**src/rtl/dmem_arbiter.sv**
```systemverilog
// Round-robin arbiter sharing one synchronous-read data RAM between the core (C) and an external port (E).
// Optional starvation guard for locked transfers: define DMEM_ARB_STARVE_GUARD_EN.
module dmem_arbiter #(
  parameter int ADDR_W   = 32,
  parameter int DATA_W   = 32,
  parameter int MAX_WAIT = 8
) (
  input  logic              CLK,
  input  logic              Reset,
  input  logic              req_c,
  input  logic              req_e,
  input  logic              we_c,
  input  logic              we_e,
  input  logic              lock_c,
  input  logic              lock_e,
  input  logic [ADDR_W-1:0] addr_c,
  input  logic [ADDR_W-1:0] addr_e,
  input  logic [DATA_W-1:0] wdata_c,
  input  logic [DATA_W-1:0] wdata_e,
  output logic              gnt_c,
  output logic              gnt_e,
  output logic              rvalid_c,
  output logic              rvalid_e,
  output logic [DATA_W-1:0] rdata_c,
  output logic [DATA_W-1:0] rdata_e,
  output logic              mem_en,
  output logic              mem_we,
  output logic [ADDR_W-1:0] mem_addr,
  output logic [DATA_W-1:0] mem_wdata,
  input  logic [DATA_W-1:0] mem_rdata
);

  typedef enum logic [1:0] {
    IDLE  = 2'd0,
    OWN_C = 2'd1,
    OWN_E = 2'd2
  } state_t;

  if ((MAX_WAIT < 2) || (MAX_WAIT > 255)) begin : g_bad_max_wait
    $error("dmem_arbiter: MAX_WAIT must be within 2..255");
  end

  state_t state_r;
  state_t state_nxt_s;
  logic   last_r;
  logic   last_nxt_s;
  logic   gnt_c_s;
  logic   gnt_e_s;
  logic   rvalid_c_r;
  logic   rvalid_e_r;
  logic   starve_c_s;
  logic   starve_e_s;

`ifdef DMEM_ARB_STARVE_GUARD_EN
  localparam logic [7:0] MAX_WAIT_L = 8'(MAX_WAIT);

  logic [7:0] wait_c_r;
  logic [7:0] wait_e_r;

  // Saturating per-requester wait counters; cleared on grant or when the request goes away
  always_ff @(posedge CLK or negedge Reset) begin
    if (!Reset) begin
      wait_c_r <= 8'd0;
      wait_e_r <= 8'd0;
    end else begin
      if (!req_c || gnt_c_s) begin
        wait_c_r <= 8'd0;
      end else if (wait_c_r != 8'hFF) begin
        wait_c_r <= wait_c_r + 8'd1;
      end else begin
        wait_c_r <= wait_c_r;
      end
      if (!req_e || gnt_e_s) begin
        wait_e_r <= 8'd0;
      end else if (wait_e_r != 8'hFF) begin
        wait_e_r <= wait_e_r + 8'd1;
      end else begin
        wait_e_r <= wait_e_r;
      end
    end
  end

  assign starve_c_s = req_c && (wait_c_r >= MAX_WAIT_L);
  assign starve_e_s = req_e && (wait_e_r >= MAX_WAIT_L);
`else
  assign starve_c_s = 1'b0;
  assign starve_e_s = 1'b0;
`endif

  // Grant selection and next-state/last-winner computation
  always_comb begin
    gnt_c_s     = 1'b0;
    gnt_e_s     = 1'b0;
    state_nxt_s = IDLE;
    last_nxt_s  = last_r;
    case (state_r)
      IDLE: begin
        if (req_c && req_e) begin
          // last_r = 1 means E won most recently, so C takes the tie
          if (last_r) begin
            gnt_c_s = 1'b1;
          end else begin
            gnt_e_s = 1'b1;
          end
        end else if (req_c) begin
          gnt_c_s = 1'b1;
        end else if (req_e) begin
          gnt_e_s = 1'b1;
        end else begin
          gnt_c_s = 1'b0;
        end
      end
      OWN_C: begin
        if (starve_e_s) begin
          gnt_e_s = 1'b1;
        end else if (req_c) begin
          gnt_c_s = 1'b1;
        end else begin
          gnt_c_s = 1'b0;
        end
      end
      OWN_E: begin
        if (starve_c_s) begin
          gnt_c_s = 1'b1;
        end else if (req_e) begin
          gnt_e_s = 1'b1;
        end else begin
          gnt_e_s = 1'b0;
        end
      end
      default: begin
        gnt_c_s = 1'b0;
        gnt_e_s = 1'b0;
      end
    endcase

    if (gnt_c_s) begin
      last_nxt_s  = 1'b0;
      state_nxt_s = lock_c ? OWN_C : IDLE;
    end else if (gnt_e_s) begin
      last_nxt_s  = 1'b1;
      state_nxt_s = lock_e ? OWN_E : IDLE;
    end else if (state_r == OWN_C) begin
      state_nxt_s = lock_c ? OWN_C : IDLE;
    end else if (state_r == OWN_E) begin
      state_nxt_s = lock_e ? OWN_E : IDLE;
    end else begin
      state_nxt_s = IDLE;
    end
  end

  // State, last winner and read-valid registers
  always_ff @(posedge CLK or negedge Reset) begin
    if (!Reset) begin
      state_r    <= IDLE;
      last_r     <= 1'b1;
      rvalid_c_r <= 1'b0;
      rvalid_e_r <= 1'b0;
    end else begin
      state_r    <= state_nxt_s;
      last_r     <= last_nxt_s;
      rvalid_c_r <= gnt_c_s & ~we_c;
      rvalid_e_r <= gnt_e_s & ~we_e;
    end
  end

  // Grants are combinational but must read as 0 for the whole time Reset is low
  assign gnt_c    = gnt_c_s & Reset;
  assign gnt_e    = gnt_e_s & Reset;
  assign rvalid_c = rvalid_c_r;
  assign rvalid_e = rvalid_e_r;
  assign rdata_c  = mem_rdata;
  assign rdata_e  = mem_rdata;

  assign mem_en    = gnt_c | gnt_e;
  assign mem_we    = gnt_c ? we_c    : (gnt_e ? we_e    : 1'b0);
  assign mem_addr  = gnt_c ? addr_c  : (gnt_e ? addr_e  : {ADDR_W{1'b0}});
  assign mem_wdata = gnt_c ? wdata_c : (gnt_e ? wdata_e : {DATA_W{1'b0}});

endmodule

```
**config.mk**
```make
export PLATFORM = asap7
export DESIGN_NAME = dmem_arbiter
export DESIGN_NICKNAME = d
export VERILOG_FILES = /design/src/rtl/dmem_arbiter.sv
export SDC_FILE = /design/constraint.sdc
export NUM_CORES = 1
export LEC_CHECK = 0
export ABC_AREA = 1
export BUFFER_PORTS_ARGS = -buffer_cell BUFx4_ASAP7_75t_R
export CAP_MARGIN = 25
export CORE_MARGIN = 1
export CORE_UTILIZATION = 43
export CORNER = TC
export CTS_BUF_LIST = BUFx8_ASAP7_75t_R
export DETAILED_ROUTE_END_ITERATION = 8
export GPL_ROUTABILITY_DRIVEN = 1
export PLACE_DENSITY_LB_ADDON = 0.1
export SETUP_SLACK_MARGIN = 20.0
export SYNTH_ARGS = -nofsm -noshare
export SYNTH_HDL_FRONTEND = slang
export SYNTH_SLANG_ARGS = --single-unit
```
**constraint.sdc**
```tcl
# times in ps, capacitances in fF
create_clock -name CLK -period 430 [get_ports CLK]
set_input_delay 43 -clock CLK [delete_from_list [all_inputs] [get_ports CLK]]
set_output_delay 43 -clock CLK [all_outputs]
set_load 2 [all_outputs]
```
Word-level counts from Yosys, hierarchy flattened

Index checks and enable logic that the tools add are counted.

Add/sub/neg operators: 0
Multipliers: 0
Divide/modulo/power cells: 0
Order comparisons: 0
Equality and inequality tests: 2
Shifts and indexed selects: 0
Multiplexer cells: 23
Bitwise gates (word level): 7
Reduce and logical (&&, ||, !) cells: 3

Operator list:

| cell                 | count |
|---|---|
| $mux W32             | 4 |
| $mux W1              | 12 |
| $mux W2              | 5 |
| $and A1 B1 Y1        | 4 |
| $pmux W1 S2          | 2 |
| $eq A2 B1 Y1 const B | 1 |
| $eq A2 B2 Y1 const B | 1 |
| $logic_not A2 Y1     | 1 |
| $not A1 Y1           | 2 |
| $reduce_bool A2 Y1   | 1 |
| $logic_and A1 B1 Y1  | 1 |
| $or A1 B1 Y1         | 1 |

Flip-flop bits (word level): 5
Bits in latches: 0
RAM bits: 0
Memory bits (read-only): 0
Input port bits: 168
Word-level logic and storage cells: 39
Memories: 0

Depth between registers and ports, before layout

Gate-level depths: netlist of run 1.

Word-level depth: 7
Depth in mapped cells: 7

Worst setup path before layout of run 1

No wires, ideal clock.

Path type: flip-flop to output port
Start: register state_r[1]
End: output mem_wdata[19]
Arrival time: 208.5 ps
Path slack: 178.5 ps
Stages on the path, launching flop included: 8
Path through: DFFASRHQNx1 -> AND2x2 -> AOI21x1 -> BUFx4f -> BUFx12f -> BUFx12f -> NAND3x1 -> NAND2x1

Cells in the longest elaborated chain, start to end: 5

RTL lines:

| what                                             | line | text |
|---|---|---|
| start: declaration                               | 43   | `state_t state_r;` |
| start signal: assignment                         | 160  | `state_r <= state_nxt_s;` |
| $eq A2 B2 Y1 or $logic_not A2 Y1 (tied branches) | 96   | `case (state_r)` |
| $pmux W1 S2                                      | 96   |  |
| $and A1 B1 Y1                                    | 169  | `assign gnt_e = gnt_e_s & Reset;` |
| $mux W32                                         | 178  | `assign mem_wdata = gnt_c ? wdata_c : (gnt_e ? wdata_e : {DATA_W{1'b0}});` |
| $mux W32 (*)                                     | 178  |  |
| end: declaration                                 | 29   | `output logic [DATA_W-1:0] mem_wdata,` |

Every way passes the cells marked *; elsewhere a longest branch is shown, timed or not.

Worst setup path in the final report of run 1

Start: register state_r[0]
End: output mem_addr[1]

Cells in the longest elaborated chain, start to end: 5

RTL lines:

| what                                             | line | text |
|---|---|---|
| $eq A2 B2 Y1 or $logic_not A2 Y1 (tied branches) | 96   |  |
| $pmux W1 S2                                      | 96   |  |
| $and A1 B1 Y1                                    | 169  |  |
| $mux W32                                         | 177  | `assign mem_addr = gnt_c ? addr_c : (gnt_e ? addr_e : {ADDR_W{1'b0}});` |
| $mux W32 (*)                                     | 177  |  |
| end: declaration                                 | 28   | `output logic [ADDR_W-1:0] mem_addr,` |

Marks and branches as above.

==> results.md, run 1 <==
- Total Wirelength: 975 um
- CTS H-tree depth: 1
- Share of final-layout standard cells stronger than drive strength 1: 50.9%
- Share of flip-flops with an asynchronous set or reset after synthesis: 100%
- Total grt overflow: 0
- Cell Area, Synth: 38.6 um2
- Setup violations, final: 0
- Sinks on the clock net: 5
- Count of pins on the block boundary: 302
- Buffers inserted during post-CTS setup optimization: 0
- Highest achievable clock rate: 2780 MHz
- Diodes inserted: 0
- CTS root buf: BUFx8
- Total Die Area: 132 um2
- Period minus WS final: 360 ps
- Number of resized instances in the post-cts repair step: 0
- Final non-filler cell area: 54.9 um2
- Placed cell area: 54.3 um2
- Crit-path max cell delay: 76 ps
- Transition time at the pin with the least slew margin: 162 ps
- Global-route wire length before repair: 1550 um
- Series of cell instances along the critical path: AND2x2 -> AOI21x1 -> BUFx3 -> NAND3x1 -> NAND2x1 -> BUFx4
- Vias per Instance: 6.22
- Initial DRT Pass Iterations: 3
- Maximum Capacitance Violations: 0
- Number of warnings printed during yosys synthesis: 1
- DIE HEIGHT: 11.5 um
- Total Neg Setup Slack: 0 ps
- Via total after detailed routing: 3186
- Setup clock skew after layout: 0.637 ps
- Crit path buffers/inverters: 2
- Width of the chip: 11.5 um
- Post-route clock period utilization: 83.8%
- Buffer levels on the longest clock path: 2
- Net count reported at finish: 613
- Routability Congestion: 0.541
- Peak VDD IR: 1.55 mV
- Hold crit path type: primary input to async pin
- Category of the worst setup path launch point: register
- Ranking of synthesized cells by area: NAND3x1, NAND2x1, BUFx2, DFFASRHQNx1, BUFx12f
- Starting density of the core: 44.7%
- Post-route M2 wirelength: 284 um
- DR WL M3: 393 um
- Per-instance average area after synthesis: 0.121 um2
- Core Rows: 34
- Antenna viol nets, final: 0
- Unique cell type count in the Yosys netlist: 14
- Hold Fails Final Rpt: 0
- Number of instances in the synthesized netlist: 318
- Clock slew at the register clock pins of the worst setup and hold paths: 9 ps
- Number of buffers inserted during clock tree synthesis: 3
- Kind of critical path: register to primary output
- RSZ-0062 raised after global routing: no
- Area grow syn2layout: 42.3%
- Flops & latches, synth: 5
- Via count of the first global-routing pass: 3186
- Tot GR Track Use: 8.91%
- Seq/Total Area, Yosys: 4.91%
- Cell type group with the largest total delay on the critical path: buffers and inverters
- Clock insertion delay at the later pin of the skew report: 41 ps
- M4 WL: 133 um
- Data required time at the worst endpoint: 387 ps
- Crit path capture type: primary output
- Number of hold buffers added after CTS: 0
- Leading register cell type out of synthesis: DFFASRHQNx1
- Post-detailed-route DRC marker count: 0
- Iter 0 DRT Violations: 92
- Area fraction of the dominant cell type after synthesis: 54.0%
- CTS tree: done
- Maximum number of pins on one net before global-route repair: 41
- Routed wire per std cell: 1.90 um
- Power Dens Cells: 3570 nW/um2
- Leak pwr: 49.4 nW
- Placeable core region: 86.3 um2
- Worst slew margin relative to its limit: 49.5%
- DP HPWL: 828 um
- Data arrival time at the worst-slack endpoint: 317 ps
- Largest fanout on the critical path: 34
- Post-synthesis cell type with the largest combined area: NAND3x1
- Slowest library cell on the worst path: BUFx3
- Cell with the most instances after synthesis: NAND3x1
- Top cells by instance count after synthesis: NAND3x1, BUFx2, NAND2x1
- Layout Utilization: 63.7%
- Status: finished clean
- Max-slew violation count: 0
- Count of input and output buffers: 205
worst register-to-register path: cells and delay by family, from the launching register on:
kind | cells | stage delay [ps]
buffers and inverters | 2 | 114
AO/OA/AOI/OAI | 1 | 18
flip-flops | 1 | 66
AND/OR/NAND/NOR | 2 | 51
layout make-up:
type                    count  area (um2)
flip-flops and latches      5        1.90
well taps                  68        1.98
repair buffers            213        21.9
clock buffers               3       0.525
fillers                   492        31.3
inverters                   6       0.262
multi-input cells         211        28.1
clock inverters             1      0.0437
tie cells                   5       0.219
where the power goes:
part / switching, mW / internal [mW]
Sequential: 0.00132 / 0.0122
Combinational: 0.0780 / 0.0738
Clock: 0.00665 / 0.0239
layer usage:
metal  GRT usage (%)  part of all wire (%)
M2              16.0                    29
M5              7.99                    17
M3              15.2                    40
M6             0.286                  0.10
M4              5.20                    14
M7                 0                     0
cells in the final DEF (no fill, tap or decap), drive strengths merged:
cell       instances
TIEHI              5
DFFASRHQN          5
AND2               6
NAND3            130
INV                7
NAND2             67
AOI21              2
NOR2               2
OA21               4
BUF              216
worst paths after layout:
check,start,endpoint,slack (ps),cells after the start
min in group CLK,we_c,rvalid_c,23,2
max in group asynchronous,Reset,rvalid_c,331,2
setup reg to reg,state_r[0],rvalid_c,161,5
hold reg to reg,last_r,last_r,87,2
setup / recovery,state_r[0],mem_addr[1],70,6
hold / removal,Reset,state_r[1],13,1
sequential cells by signal, summed over array words and instances, names as in the netlist:
register  count
state_r       2
rvalid_e      1
rvalid_c      1
last_r        1
per-stage QoR:
stage / total power [mW] / hold WS (ps) / std cells / setup slack [ps]
after floorplan: 0.121 / 16.3 / 322 / 179
after global placement: 0.166 / 58.6 / 508 / 126
after detailed placement: 0.167 / 58.4 / 508 / 121
after CTS: 0.198 / 14.6 / 512 / 75.6
after global routing: 0.204 / 12.3 / 512 / 58.0
final: 0.196 / 12.8 / 512 / 69.8
cell families (layout without fill, tap and decap cells):
group | count (synthesis) | in the layout | synth area share, %
and+or+nand+nor | 205 | 205 | 71.0
other | 1 | 5 | 0.113
DFF | 5 | 5 | 4.91
AOI/OAI and AO/OA | 6 | 6 | 1.66
buffers and inverters | 101 | 223 | 22.3
(Power assumes the default switching activity.)
==> run 2, diff against run 1 <==
--- a/config.mk
+++ b/config.mk
@@ -9,7 +9,7 @@
 export BUFFER_PORTS_ARGS = -buffer_cell BUFx4_ASAP7_75t_R
 export CAP_MARGIN = 25
 export CORE_MARGIN = 1
-export CORE_UTILIZATION = 43
+export CORE_UTILIZATION = 40
 export CORNER = TC
 export CTS_BUF_LIST = BUFx8_ASAP7_75t_R
 export DETAILED_ROUTE_END_ITERATION = 8
==> constraint.sdc (replaced) <==
# times in ps, capacitances in fF
create_clock -name CLK -period 370 [get_ports CLK]
set_input_delay 37 -clock CLK [delete_from_list [all_inputs] [get_ports CLK]]
set_output_delay 37 -clock CLK [all_outputs]
set_load 2 [all_outputs]
==> results.md, run 2 (synthesis gave the netlist of run 1 again) <==
- Status: finished clean
- Total Neg Setup Slack: 0 ps
- Worst-case reg-to-reg path depth: 5
- Peak VDD IR: 1.54 mV
- Vias per Instance: 6.06
- Share of final-layout standard cells stronger than drive strength 1: 51.2%
- Category of the worst setup path launch point: register
- Share of power burned in registers: 6.8%
- CTS tree: done
- Setup clock skew after layout: 0.245 ps
- Hold Fails Final Rpt: 0
- Highest layer used for signal routing: M6
- Post-route M2 wirelength: 292 um
- Data arrival time at the worst-slack endpoint: 298 ps
- Most frequent cells in the layout: BUFx4, NAND3x1, NAND2x1
- Total grt overflow: 0
- Number of resized instances in the post-cts repair step: 0
- Setup violations, final: 0
- Count of input and output buffers: 205
- Tot Pwr: 0.228 mW
- DIE HEIGHT: 11.8 um
- RSZ-0062 raised after global routing: no
- Total of fill cells in the finished design: 536
- Maximum number of pins on one net before global-route repair: 47
- Highest achievable clock rate: 2980 MHz
- Width of the chip: 11.8 um
- Buffer levels on the longest clock path: 2
- Global-route wire length before repair: 1530 um
- Number of flip-flops in the largest register: 2
- DR WL M3: 380 um
- Largest register by flop count: state_r
- Count of pins on the block boundary: 302
- Sinks on the clock net: 5
- Worst-case hold slack: 16.4 ps
- Number of buffers inserted during clock tree synthesis: 3
- Via total after detailed routing: 3146
- Tot GR Track Use: 8.26%
- Maximum Capacitance Violations: 0
- Routed wire per std cell: 1.89 um
- Clock slew at the register clock pins of the worst setup and hold paths: 9 ps
- Launch point of the worst reg-to-reg path: state_r[1]
- Starting density of the core: 40.6%
- Routability Congestion: 0.553
- Hold crit path type: primary input to register
- Max-slew violation count: 0
- Worst Min Path Start: we_c
- Net count reported at finish: 616
- Core Rows: 36
- Total Wirelength: 982 um
- Area grow syn2layout: 43.5%
- Setup slack, reg-to-reg: 129 ps
- CTS H-tree depth: 1
- Period minus WS final: 335 ps
- Via count of the first global-routing pass: 3307
- Power Dens Cells: 4120 nW/um2
- Kind of critical path: register to primary output
- Non-filler cells in the finished layout: 519
- Buffers inserted during post-CTS setup optimization: 0
- CTS root buf: BUFx8
- Cell-internal power: 0.129 mW
- Iter 0 DRT Violations: 40
- DP Cell Count: 515
- Post-detailed-route DRC marker count: 0
- Placeable core region: 95.0 um2
- Crit path capture type: primary output
- Initial DRT Pass Iterations: 4
- Worst slew margin relative to its limit: 59.8%
- Switch Pwr: 0.0998 mW
- Diodes inserted: 0
- Largest fanout on the critical path: 22
- M4 WL: 154 um
- Data required time at the worst endpoint: 333 ps
- Clock insertion delay at the later pin of the skew report: 40 ps
- Hold Path End: rvalid_c
- Worst Hold Depth: 2
- Post-route clock period utilization: 90.6%
- Portion of total power attributed to combinational logic: 77.8%
- Total Die Area: 140 um2
- DP HPWL: 844 um
- Switching part of the total: 43.7%
- Most frequent standard cell in the layout excluding fill and tap cells: BUFx4
- End of the worst register-to-register path: last_r
- Transition time at the pin with the least slew margin: 129 ps
- Number of hold buffers added after CTS: 0
- Clock power share: 15.4%
- Leak pwr: 49.9 nW
- Antenna viol nets, final: 0
run 2: cell count changes in the layout (fill, tap and decap cells not counted):
cell    delta
BUFx3      +2
BUFx5      -1
BUFx6f     +2
run 2: layout make-up:
class | count | area, um2 | area share, %
clock inverters | 1 | 0.0437 | 0.0790
tie cells | 5 | 0.219 | 0.395
well taps | 72 | 2.10 | 3.79
inverters | 6 | 0.262 | 0.474
flip-flops and latches | 5 | 1.90 | 3.42
repair buffers | 216 | 22.3 | 40.2
multi-input cells | 211 | 28.1 | 50.7
clock buffers | 3 | 0.525 | 0.948
run 2: stage by stage:
| step | setup WS (ps) | area, um2 | utilization (%) |
|---|---|---|---|
| after floorplan | 125 | 38.8 | - |
| after global placement | 84.1 | 54.8 | 57.7 |
| after detailed placement | 81.0 | 54.8 | 57.7 |
| after CTS | 36.7 | 55.4 | 58.3 |
| after global routing | 22.7 | 55.4 | 58.3 |
| final | 34.8 | 55.4 | 58.3 |
run 2: worst max-delay path by stage:
| stage | startpoint | end | slack, ps | depth (start not counted) |
|---|---|---|---|---|
| final | state_r[1] | mem_wdata[26] | 35 | 6 |
| after global routing | state_r[1] | mem_wdata[26] | 23 | 6 |
| after CTS | state_r[1] | mem_wdata[21] | 37 | 6 |
| after detailed placement | state_r[1] | mem_wdata[21] | 81 | 6 |
| after global placement | state_r[1] | mem_wdata[9] | 84 | 6 |
| after floorplan | state_r[1] | mem_wdata[19] | 125 | 7 |
run 2: power by group through the flow:
stage | clock (mW) | sequential, mW | combinational [mW]
floorplan | 0 | 0.0157 | 0.125
global placement | 0 | 0.0157 | 0.179
detailed placement | 0 | 0.0158 | 0.179
CTS | 0.0354 | 0.0156 | 0.180
global route | 0.0363 | 0.0157 | 0.185
finish | 0.0351 | 0.0156 | 0.178
run 2: metal layers:
metal / vias to the layer above / track usage (%)
M7: - / 0
M6: 0 / 0.411
M5: 18 / 6.66
M4: 198 / 4.89
M3: 233 / 14.3
M2: 1457 / 15.3
M1: 1240 / -
run 2: worst max-delay path: stages, from the launching register on:
cell and delay [ps]:
DFFASRHQNx1 70, AND2x2 33, AOI21x1 20, BUFx3 59, NAND3x1 20, NAND2x1 18
BUFx4 27
